[src/rtl/temp_sched_pkg.sv]
// Shared types and helpers for the temperature/humidity poll sequencer.
package temp_sched_pkg;

  typedef enum logic [2:0] {
    ST_IDLE,
    ST_TRIG,
    ST_WAIT,
    ST_CHECK,
    ST_GAP
  } state_e;

  // Bit positions of the fields inside the 40-bit reader frame
  localparam int HUM_MSB   = 39;
  localparam int HUM_LSB   = 32;
  localparam int HUMF_MSB  = 31;
  localparam int HUMF_LSB  = 24;
  localparam int TEMP_MSB  = 23;
  localparam int TEMP_LSB  = 16;
  localparam int TEMPF_MSB = 15;
  localparam int TEMPF_LSB = 8;
  localparam int CK_MSB    = 7;
  localparam int CK_LSB    = 0;

  // Sensor checksum: modulo-256 sum of the four data bytes
  function automatic logic frame_cksum_ok(input logic [39:0] f);
    logic [7:0] sum;
    sum = f[HUM_MSB:HUM_LSB] + f[HUMF_MSB:HUMF_LSB] +
          f[TEMP_MSB:TEMP_LSB] + f[TEMPF_MSB:TEMPF_LSB];
    return (sum == f[CK_MSB:CK_LSB]);
  endfunction

endpackage

[src/rtl/temp_tick_gen.sv]
// Free-running poll period counter; held at zero while disabled.
module temp_tick_gen #(
  parameter int unsigned PERIOD_CYC = 100_000_000
) (
  input  logic clk,
  input  logic rst,
  input  logic enable,
  output logic tick
);

  localparam logic [31:0] TERM = 32'(PERIOD_CYC - 1);

  logic [31:0] cnt_q, cnt_d;

  // Next count: wrap at terminal count, clear whenever disabled
  always_comb begin
    cnt_d = cnt_q;
    if (!enable)
      cnt_d = '0;
    else if (cnt_q == TERM)
      cnt_d = '0;
    else
      cnt_d = cnt_q + 32'd1;
  end

  assign tick = enable && (cnt_q == TERM);

  // Period counter register
  always_ff @(posedge clk or posedge rst) begin
    if (rst)
      cnt_q <= '0;
    else
      cnt_q <= cnt_d;
  end

endmodule

[src/rtl/temp_poll_sched.sv]
// Poll sequencer: triggers the sensor reader, supervises the transaction,
// validates the frame checksum and publishes temperature/humidity.
module temp_poll_sched
  import temp_sched_pkg::*;
#(
  parameter int unsigned PERIOD_CYC   = 100_000_000,
  parameter int unsigned MIN_GAP_CYC  = 50_000_000,
  parameter int unsigned TIMEOUT_CYC  = 2_000_000,
  parameter int unsigned TRIG_LOW_CYC = 16
) (
  input  logic        clk,
  input  logic        rst,
  input  logic        enable,
  input  logic        manual_req,
  input  logic        rd_done,
  input  logic [39:0] rd_frame,
  output logic        trigger,
  output logic [7:0]  temp_out,
  output logic [7:0]  hum_out,
  output logic        data_valid,
  output logic        upd,
  output logic        err_timeout,
  output logic        err_cksum,
  output logic [7:0]  err_cnt,
  output logic        busy
);

  localparam logic [31:0] TRIG_LAST = 32'(TRIG_LOW_CYC - 1);
  localparam logic [31:0] TO_LAST   = 32'(TIMEOUT_CYC - 1);
  localparam logic [31:0] GAP_LAST  = 32'(MIN_GAP_CYC - 1);

  state_e      state_q, state_d;
  logic [31:0] cnt_q, cnt_d;
  logic        pend_q, pend_d;
  logic        trig_q, trig_d;
  logic [7:0]  temp_q, temp_d;
  logic [7:0]  hum_q, hum_d;
  logic        valid_q, valid_d;
  logic        upd_q, upd_d;
  logic        eto_q, eto_d;
  logic        eck_q, eck_d;
  logic [7:0]  ecnt_q, ecnt_d;
  logic [39:0] frame_q;
  logic        frame_ld;
  logic        tick;
  logic        req;

  temp_tick_gen #(.PERIOD_CYC(PERIOD_CYC)) u_tick (
    .clk    (clk),
    .rst    (rst),
    .enable (enable),
    .tick   (tick)
  );

  // Tick and manual request collapse into a single one-deep request
  assign req = tick | manual_req;

  // Next-state and output decode; the shared counter times TRIG, WAIT and GAP
  always_comb begin
    state_d  = state_q;
    cnt_d    = cnt_q + 32'd1;
    pend_d   = pend_q | req;
    trig_d   = 1'b1;
    temp_d   = temp_q;
    hum_d    = hum_q;
    valid_d  = valid_q;
    upd_d    = 1'b0;
    eto_d    = 1'b0;
    eck_d    = 1'b0;
    ecnt_d   = ecnt_q;
    frame_ld = 1'b0;
    unique case (state_q)
      ST_IDLE: begin
        cnt_d = '0;
        if (pend_q || req) begin
          state_d = ST_TRIG;
          pend_d  = 1'b0;
          trig_d  = 1'b0;
        end
      end
      ST_TRIG: begin
        trig_d = 1'b0;
        if (cnt_q == TRIG_LAST) begin
          state_d = ST_WAIT;
          cnt_d   = '0;
          trig_d  = 1'b1;
        end
      end
      ST_WAIT: begin
        // A frame arriving in the expiry cycle still counts as on time
        if (rd_done) begin
          state_d  = ST_CHECK;
          frame_ld = 1'b1;
        end else if (cnt_q == TO_LAST) begin
          state_d = ST_GAP;
          cnt_d   = '0;
          eto_d   = 1'b1;
          ecnt_d  = (ecnt_q == 8'hFF) ? ecnt_q : ecnt_q + 8'd1;
        end
      end
      ST_CHECK: begin
        state_d = ST_GAP;
        cnt_d   = '0;
        if (frame_cksum_ok(frame_q)) begin
          temp_d  = frame_q[TEMP_MSB:TEMP_LSB];
          hum_d   = frame_q[HUM_MSB:HUM_LSB];
          valid_d = 1'b1;
          upd_d   = 1'b1;
        end else begin
          eck_d  = 1'b1;
          ecnt_d = (ecnt_q == 8'hFF) ? ecnt_q : ecnt_q + 8'd1;
        end
      end
      ST_GAP: begin
        if (cnt_q == GAP_LAST) begin
          state_d = ST_IDLE;
          cnt_d   = '0;
        end
      end
      default: begin
        state_d = ST_IDLE;
        cnt_d   = '0;
      end
    endcase
  end

  // Control and published-output registers
  always_ff @(posedge clk or posedge rst) begin
    if (rst) begin
      state_q <= ST_IDLE;
      cnt_q   <= '0;
      pend_q  <= 1'b0;
      trig_q  <= 1'b1;
      temp_q  <= '0;
      hum_q   <= '0;
      valid_q <= 1'b0;
      upd_q   <= 1'b0;
      eto_q   <= 1'b0;
      eck_q   <= 1'b0;
      ecnt_q  <= '0;
    end else begin
      state_q <= state_d;
      cnt_q   <= cnt_d;
      pend_q  <= pend_d;
      trig_q  <= trig_d;
      temp_q  <= temp_d;
      hum_q   <= hum_d;
      valid_q <= valid_d;
      upd_q   <= upd_d;
      eto_q   <= eto_d;
      eck_q   <= eck_d;
      ecnt_q  <= ecnt_d;
    end
  end

  // Frame capture; only read in CHECK, so it needs no reset
  always_ff @(posedge clk) begin
    if (frame_ld)
      frame_q <= rd_frame;
  end

  assign trigger     = trig_q;
  assign temp_out    = temp_q;
  assign hum_out     = hum_q;
  assign data_valid  = valid_q;
  assign upd         = upd_q;
  assign err_timeout = eto_q;
  assign err_cksum   = eck_q;
  assign err_cnt     = ecnt_q;
  assign busy        = (state_q != ST_IDLE);

endmodule

[config.mk]
export PLATFORM = ihp-sg13g2
export DESIGN_NAME = temp_poll_sched
export DESIGN_NICKNAME = d
export VERILOG_FILES = /design/src/rtl/temp_sched_pkg.sv /design/src/rtl/temp_tick_gen.sv /design/src/rtl/temp_poll_sched.sv
export SDC_FILE = /design/constraint.sdc
export NUM_CORES = 1
export LEC_CHECK = 0
export BUFFER_PORTS_ARGS = -buffer_cell sg13g2_buf_2
export CORE_ASPECT_RATIO = 1.1
export CORE_MARGIN = 25
export CORE_UTILIZATION = 54
export DETAILED_ROUTE_END_ITERATION = 16
export HOLD_SLACK_MARGIN = 0.12
export PLACE_DENSITY = 0.79
export SLEW_MARGIN = 10
export SYNTH_ARGS = -nofsm -noshare
export SYNTH_HDL_FRONTEND = slang
export SYNTH_SLANG_ARGS = --single-unit
[constraint.sdc]
create_clock -name clk -period 2.1 [get_ports clk]
set_input_delay 0.105 -clock clk [delete_from_list [all_inputs] [get_ports clk]]
set_output_delay 0.105 -clock clk [all_outputs]
set_load 0.01 [all_outputs]
# Yosys cells after proc, flatten, opt, wreduce, memory -nomap -nowiden
# Cells that the tools add are included.
# classes
muxes,32
addsub,6
n_eq_ne,17
n_reduce_logical,8
bitwise,2
# op_table
operator,count
$mux W32,6
$pmux W32 S3,1
$add A32 B1 Y32 const B,2
$eq A32 B21 Y1 const B,1
$eq A32 B26 Y1 const B,1
$eq A32 B27 Y1 const B,1
$eq A32 B4 Y1 const B,1
$mux W8,4
$add A8 B8 Y8,3
$pmux W8 S2,1
$mux W3,5
$pmux W3 S5,1
$mux W1,13
$ne A2 B2 Y1 const B,6
$add A8 B1 Y8 const B,1
$eq A8 B8 Y1,1
$eq A8 B8 Y1 const B,1
$reduce_and A4 Y1,2
$eq A3 B2 Y1 const B,2
$eq A3 B1 Y1 const B,1
$eq A3 B3 Y1 const B,1
$logic_not A3 Y1,1
$ne A3 B3 Y1 const B,1
$reduce_bool A3 Y1,1
6 further kinds,7
# totals
word_cells,78
inputBits,45
output_inout_bits,30
reg_bits,137

# Longest topological paths before layout
# Gate-level depths: netlist (run 1).
# logic_depth
depth_word,6
mapped_depth,14

# Cells and area by module
# Synthesis (run 1) repeated with hierarchy kept, for this count alone.
# hier_totals
hier_cells,784
area_unflattened_um2,13682.2
# by_module_without_submodules
module,area_each_um2,n_inst,cells_per_inst
temp_poll_sched,10652.1,1,607
temp_tick_gen,3030.0,1,177

# Least setup slack after synthesis (run 1)
# OpenSTA, ideal clock, no wires.
# synth_timing
kind,register to register
from,reg frame_q[30]
to,"reg temp_q[3], in the netlist temp_out[3]"
t_required_ns,1.978
arrival_ns,2.039
path_slack_ns,-0.061
n_path_buf,2
stages_incl_launch_ff,13
cell_sequence,dfrbpq_1 > buf_8 > xnor2_1 > xnor2_1 > xnor2_1 > xor2_1 > xnor2_1 > mux2_2 > a21oi_1 > nand3_1 > nor4_2 > buf_8 > mux2_1
# synth_between
elab_chain_cells,5
# synth_rtl
item,line_no,source
"start, declared",temp_poll_sched.sv:43,logic [39:0] frame_q;
"start signal, assigned",temp_poll_sched.sv:159,frame_q <= rd_frame;
$add A8 B8 Y8 (2 in a row),temp_sched_pkg.sv:27,sum = f[HUM_MSB:HUM_LSB] + f[HUMF_MSB:HUMF_LSB] +
$add A8 B8 Y8,temp_sched_pkg.sv:28,f[TEMP_MSB:TEMP_LSB] + f[TEMPF_MSB:TEMPF_LSB];
$eq A8 B8 Y1,temp_sched_pkg.sv:29,return (sum == f[CK_MSB:CK_LSB]);
$reduce_and A2 Y1 (no line),-,
"end signal, assigned",temp_poll_sched.sv:146,temp_q <= temp_d;
"end, declared",temp_poll_sched.sv:36,"logic [7:0] temp_q, temp_d;"
# No other way between the ends.
# A chain may end at the register's enable or synchronous reset.

# Worst setup path after layout (run 1)
# layout_timing
from,reg frame_q[25]
to,"reg hum_q[3], in the netlist hum_out[3]"
# layout_between
elab_chain_cells,5
# layout_rtl
item,line_no,source
$add A8 B8 Y8 (2 in a row),temp_sched_pkg.sv:27,
$add A8 B8 Y8,temp_sched_pkg.sv:28,
$eq A8 B8 Y1,temp_sched_pkg.sv:29,
$reduce_and A2 Y1 (no line),-,
"end signal, assigned",temp_poll_sched.sv:147,hum_q <= hum_d;
"end, declared",temp_poll_sched.sv:37,"logic [7:0] hum_q, hum_d;"
# No other way between the ends.

==> flow_summary_export.csv, run 1 <==
group,metric,value,unit
run_status,run_status,"complete, but fails checks",
run_status,failed_checks,"max-fanout violations, negative setup slack",
sta,min_period,2.16,ns
die,floorplan.io_pins,75,
layout,area_delta_synth_final,28.3,%
layout,antenna_cell_count,0,
yosys,synth_comb_area_leader,"simple AND/OR/NAND/NOR gates",
yosys,post_synth_and_or_nand_nor_area_fraction,20.6,%
clock_network,cts.sink_count,137,
die,die_area,42900,sq um
sta,slew_headroom,88.3,%
sta,finalCritPeriodShare,103,%
worst_setup_path,critPathArrivalTime,2.40,ns
yosys,synth_seq_area_share,50.4,%
clock_network,cts-root-buf,"buf_8",
clock_network,ctsHtreeMaxLevel,5,
layout,multi_input_comb_area,6040,sq um
worst_setup_path,startpoint_type,"register",
die,die_width,200,microns
layout,nNetsFinal,1054,
layout,final-seq-area,6720,sq um
die,well_tap_count,0,
global_routing,groute.usage.overall,7.50,%
drt,wl_per_cell,23.3,microns
layout,final_common_cell,"dfrbpq_1",
sta,drv_fanout,1,
drt,drt-pass1-iter-count,4,
yosys,synth_area,13300,sq um
worst_setup_path,worst_ep_required,2.34,ns
placement,port_buffers,74,
yosys,share_of_the_synthesized_area_in_the_top_cell_type,50.4,%
hold_path,worstHoldPathType,"register to register",
clock_network,clk_pin_slew_worst_paths,0.03,ns
run,max-cap-violations,0,
yosys,synth.ff_latch_count,137,
global_routing,global_route.usage.metal2,20.8,%
layout,layout_cell_share_with_drive_strength_beyond_1,17.0,%
clock_network,cts_tree,"done",
clock_network,clock_path_buffers,3,
sta,slew_violations,0,
placement,detailedPlacementHpwl,16200,microns
global_routing,grtUsagemetal3,10.4,%
global_routing,grt_use_metal4,0,%
yosys,dominantRegCellSynth,"dfrbpq_1",
sta,hold_slack,0.281,ns
drt,route.antenna.remaining_nets,0,
sta,setup_violations,23,
die,core_area,24200,sq um
global_routing,grt_first_pass_wirelength,37200,microns
global_routing,grt_antenna_before_repair,0,
drt,num_vias,5730,
global_routing,grt_remaining_overflow,0,
worst_setup_path,cp_max_fo,6,
worst_setup_path,setup.worst_path.class,"register to register",
drt,post-route-drc-count,0,
drt,dr.first_iter.drc_count,254,
die,rows,43,
worst_setup_path,cp-end-kind,"register",
yosys,post_synth_top_area_cell,"dfrbpq_1",
yosys,synth-xor-area-share,11.8,%
yosys,synth_area_per_cell,18.3,sq um
clock_network,clkLatencyLatePin,0.37,ns
yosys,synthMuxAreaShare,7.94,%
sta,max_freq,0.464,GHz
clock_network,cts_inserted_buffers,49,
sta,final_count_of_hold_timing_violations,0,
yosys,synthCells,729,
sta,unrepaired_setup_endpoints_after_global_routing,"yes",
pwr,finalPower,13.2,mW
die,start_util,55.0,%
yosys,synth.distinct_cells,40,
layout,mostFrequentLayoutCells,"132 x dfrbpq_1, 97 x buf_1, 83 x buf_2",
layout,final.fill_count,1012,
placement,gpl.final_weighted_congestion,0.505,
layout,final_core_utilization,70.6,%
sta,worst-slew-pin-transition,0.293,ns
global_routing,pin_count_of_the_biggest_net_entering_global_routing,17,
global_routing,vias_in_the_first_global_route,5756,
sta,fin_worst_skew,0.00851,ns
yosys,complex_gate_fraction_of_the_synthesized_area,4.62,%
sta,post_route_worst_setup_slack,-0.0551,ns
pwr,p_leak,587,nW
pwr,peak_supply_drop,22600,uV
yosys,ys_top_cells_by_area,"dfrbpq_1 50%, mux2_1 7.4%, xnor2_1 6.9%",
global_routing,routing_layer_with_the_top_usage_in_global_route,"Metal2",
drt,viasPerCell,5.64,
drt,final_wirelength,23700,microns
die,fp.dieH,215,microns
pwr,power.density,774,nW/um^2
yosys,yosys_warning_count,1,
-- metrics by stage --
step | worst slack [ns] | TNS, ns | instances | area (sq um)
2_1_floorplan | -0.0327 | -0.534 | 768 | 13600
3_3_place_gp | -0.0176 | -0.0936 | 890 | 14500
3_5_place_dp | -0.126 | -2.01 | 890 | 14500
4_1_cts | -0.0198 | -0.195 | 1005 | 17000
5_1_grt | -0.229 | -5.06 | 1016 | 17100
6_report | -0.0551 | -0.874 | 1016 | 17100
-- area by class of cell --
cell class	count	area share (%)
Tie cell	40	1.70
Clock inverter	9	0.287
Sequential cell	137	39.3
Timing Repair Buffer	230	13.7
Clock buffer	49	8.81
Inverter	26	0.828
Multi-Input combinational cell	525	35.3
-- per-layer routing --
metal | up-vias | share of wire [%] | wire (microns)
Metal4 | 2 | 2.1 | 501
Metal5 | - | 0.051 | 12
Metal2 | 2514 | 60 | 14200
Metal1 | 3111 | - | -
Metal3 | 103 | 38 | 8980
-- cells in the mapped netlist (2+ instances only) --
library cell,n
and3_1,5
nand3b_1,2
o21ai_1,22
nor2b_1,9
nor2_1,68
nor4_1,15
mux2_2,2
and4_1,6
nor2_2,2
or2_2,2
a21oi_2,3
and2_1,36
inv_1,26
xnor2_1,63
or4_1,2
or2_1,10
buf_4,6
or3_1,4
xor2_1,45
dfrbpq_1,137
nor3_1,10
buf_1,22
mux2_1,54
nand3_1,39
a21o_1,3
a21oi_1,20
a221oi_1,9
nand2_1,56
nand2b_1,12
a22oi_1,2
nand4_1,13
nor3_2,2
buf_2,4
nor4_2,5
buf_8,8
-- final timing paths --
check                                        endpoint  slack, ns                   from  cells past startpoint
max                            hum_out[3]$_DFFE_PP0P_      -0.06  frame_q[25]$_DFFE_PP_                     13
max in group asynchronous         cnt_q[25]$_DFF_PP0_       0.99                    rst                      6
min in group asynchronous  u_tick.cnt_q[13]$_DFF_PP0_       0.46                    rst                      3
max reg2reg                    hum_out[3]$_DFFE_PP0P_      -0.06  frame_q[25]$_DFFE_PP_                     13
min                                cnt_q[0]$_DFF_PP0_       0.28     cnt_q[0]$_DFF_PP0_                      1
min reg2reg                        cnt_q[0]$_DFF_PP0_       0.28     cnt_q[0]$_DFF_PP0_                      1
-- worst max-delay path, stage by stage, from the launching register on --
cell and delay, ns:
dfrbpq_2 0.20, buf_8 0.08, o21ai_1 0.11, a221oi_1 0.26, xor2_1 0.20, buf_2 0.12, a21oi_2 0.09, or3_1 0.16
nand3b_1 0.05, nand3_1 0.12, nor4_2 0.23, buf_8 0.15, buf_8 0.09, mux2_1 0.15
-- where the power goes --
part / switching, mW / internal [mW]
clock network: 0.961 / 2.27
logic: 2.53 / 2.70
registers: 0.362 / 4.41
total: 3.85 / 9.37
-- kinds of logic (layout without fill, tap and decap cells) --
logic type	Yosys count	in the layout
other	1	40
and+or+nand+nor	301	301
buffers and inverters	66	314
xor gates and xnor gates	108	108
muxes	57	57
DFF	137	137
AOI/OAI and AO/OA	59	59
-- flip-flops by register name, summed over array words and instances (netlist names), 3 cells and up --
register      count
frame_q          40
cnt_q            32
u_tick.cnt_q     32
err_cnt           8
hum_out           8
temp_out          8
state_q           3
-- repair_timing --
action                                  4_1_cts  5_1_grt
resized for setup                            13        6
hold buffers                                 44        0
endpoints found under the hold margin        56        0
pin swaps                                    21       10
setup buffers                                13       11
cloned                                        0        0
endpoints found under the setup margin       24       31
(Power assumes the default switching activity.)
==> run 2, diff against run 1 <==
Settings changed: CORE_UTILIZATION 54 to 55, CTS_BUF_LIST from default to sg13g2_buf_4 sg13g2_buf_8, PLACE_DENSITY 0.79 to 0.8.
==> flow_summary_export.csv, run 2 (synthesis gave the netlist of run 1 again) <==
group,metric,value,unit
pwr,power.density,758,nW/um^2
drt,viasPerCell,5.83,
worst_setup_path,cp_max_fo,8,
layout,area_delta_synth_final,26.2,%
sta,slew_headroom,88.1,%
drt,drt-pass1-iter-count,4,
worst_setup_path,startpoint_type,"register",
placement,gpl.final_weighted_congestion,0.513,
sta,min_period,2.25,ns
sta,setup_violations,25,
global_routing,pin_count_of_the_biggest_net_entering_global_routing,17,
sta,post_route_worst_setup_slack,-0.152,ns
clock_network,cts-root-buf,"buf_8",
placement,port_buffers,74,
layout,nNetsFinal,1069,
die,well_tap_count,0,
sta,fin_worst_skew,0.00944,ns
sta,final_count_of_hold_timing_violations,0,
sta,worst-slew-pin-transition,0.299,ns
layout,largest_registers,"frame_q x40, cnt_q x32, u_tick.cnt_q x32",
die,die_area,42300,sq um
clock_network,cts.sink_count,137,
drt,route.antenna.remaining_nets,0,
layout,final.fill_count,1012,
pwr,p_leak,544,nW
layout,largest_register_ffs,40,
global_routing,grt_first_pass_wirelength,39800,microns
die,floorplan.io_pins,75,
drt,dr.first_iter.drc_count,310,
clock_network,ctsHtreeMaxLevel,5,
clock_network,clk_pin_slew_worst_paths,0.03,ns
worst_setup_path,cp-end-kind,"register",
run_status,run_status,"complete, but fails checks",
clock_network,cts_tree,"done",
drt,wl_per_cell,24.3,microns
worst_setup_path,setup.worst_path.class,"register to register",
layout,multi_input_comb_area,6040,sq um
sta,unrepaired_setup_endpoints_after_global_routing,"yes",
global_routing,grt_remaining_overflow,0,
die,rows,42,
drt,num_vias,6011,
die,fp.dieH,213,microns
global_routing,grt_antenna_before_repair,0,
layout,antenna_cell_count,0,
sta,drv_fanout,1,
sta,slew_violations,0,
clock_network,clock_path_buffers,3,
placement,placement.cell_area,14500,sq um
drt,routedLengthmetal2,14700,microns
drt,final_wirelength,25000,microns
layout,finish.instance_area,16800,sq um
global_routing,groute.usage.overall,7.98,%
clock_network,cts_inserted_buffers,49,
layout,max_flop_register,"frame_q",
global_routing,vias_in_the_first_global_route,6189,
drt,routed_length_on_metal3,9480,microns
pwr,peak_supply_drop,8880,uV
worst_setup_path,critPathArrivalTime,2.43,ns
drt,post-route-drc-count,0,
die,core_area,23500,sq um
layout,mostFrequentLayoutCells,"132 x dfrbpq_1, 115 x buf_1, 82 x buf_2",
placement,detailedPlacementHpwl,17300,microns
die,start_util,56.7,%
hold_path,worstHoldPathType,"register to register",
layout,final_common_cell,"dfrbpq_1",
sta,hold_slack,0.295,ns
worst_setup_path,worst_ep_required,2.28,ns
run,max-cap-violations,0,
layout,final-seq-area,6720,sq um
clock_network,clkLatencyLatePin,0.31,ns
sta,max_freq,0.444,GHz
layout,layout_cell_share_with_drive_strength_beyond_1,16.5,%
run_status,failed_checks,"max-fanout violations, negative setup slack",
sta,finalCritPeriodShare,107,%
drt,wl_metal4,871,microns
die,die_width,198,microns
run 2: cell types whose count changed in the layout (fill, tap and decap cells not counted), sizes merged:
cell	delta
buf	+15
run 2: cell type report:
class | instances | area share, %
Inverter | 26 | 0.842
Sequential cell | 137 | 40.0
Tie cell | 40 | 1.73
Timing Repair Buffer | 245 | 14.3
Clock inverter | 9 | 0.292
Multi-Input combinational cell | 525 | 36.0
Clock buffer | 49 | 6.88
run 2: per-stage QoR:
stage / util, % / setup slack, ns / power [mW] / cells / TNS, ns
6_report: 71.6 / -0.152 / 12.7 / 1031 / -3.21
5_1_grt: 71.6 / -0.303 / 13.5 / 1031 / -7.26
4_1_cts: 71.2 / -0.0192 / 12.6 / 1021 / -0.193
3_5_place_dp: 61.7 / -0.250 / 9.61 / 893 / -5.26
3_3_place_gp: 61.7 / -0.107 / 9.40 / 893 / -1.83
2_1_floorplan: - / -0.0327 / 8.47 / 768 / -0.534
run 2: repair_timing:
action,CTS,global route
cloned,0,0
setup buffers,26,10
endpoints found under the setup margin,25,31
pin swaps,25,14
hold buffers,44,0
hold endpoints to repair,49,0
gates resized for setup,16,5
run 2: metal layers:
metal,GRT usage (%),share of wire [%],vias up
Metal1,-,-,3136
Metal2,22.0,59,2720
Metal3,10.9,38,155
Metal4,0.325,3.5,0
Metal5,0,0,-
run 2: critical path, cell delays in order, from the launching register on:
cell and delay (ns):
dfrbpq_1 0.19, buf_2 0.10, xnor2_1 0.10, xnor2_1 0.13
buf_2 0.12, o21ai_1 0.13, nand2_1 0.14, xor2_1 0.19
buf_1 0.12, buf_1 0.08, or3_1 0.09, nand3b_1 0.08
nand3_1 0.07, nor4_2 0.05, buf_1 0.08, buf_8 0.08
buf_16 0.08, or4_2 0.20, mux2_1 0.12
run 2: worst paths after layout:
check | to | startpoint | slack, ns | depth (start not counted)
min in group asynchronous | u_tick.cnt_q[24]$_DFF_PP0_ | rst | 0.50 | 3
max in group asynchronous | u_tick.cnt_q[3]$_DFF_PP0_ | rst | 0.97 | 6
min reg2reg | cnt_q[0]$_DFF_PP0_ | cnt_q[0]$_DFF_PP0_ | 0.29 | 1
max | err_cnt[6]$_DFFE_PP0P_ | frame_q[19]$_DFFE_PP_ | -0.15 | 18
max reg2reg | err_cnt[6]$_DFFE_PP0P_ | frame_q[19]$_DFFE_PP_ | -0.15 | 18
min | cnt_q[0]$_DFF_PP0_ | cnt_q[0]$_DFF_PP0_ | 0.29 | 1
run 2: report_power, final:
group          internal (mW)  switching, mW
registers               4.41          0.363
logic                   2.73           2.67
clock network           1.72          0.846
total                   8.86           3.88
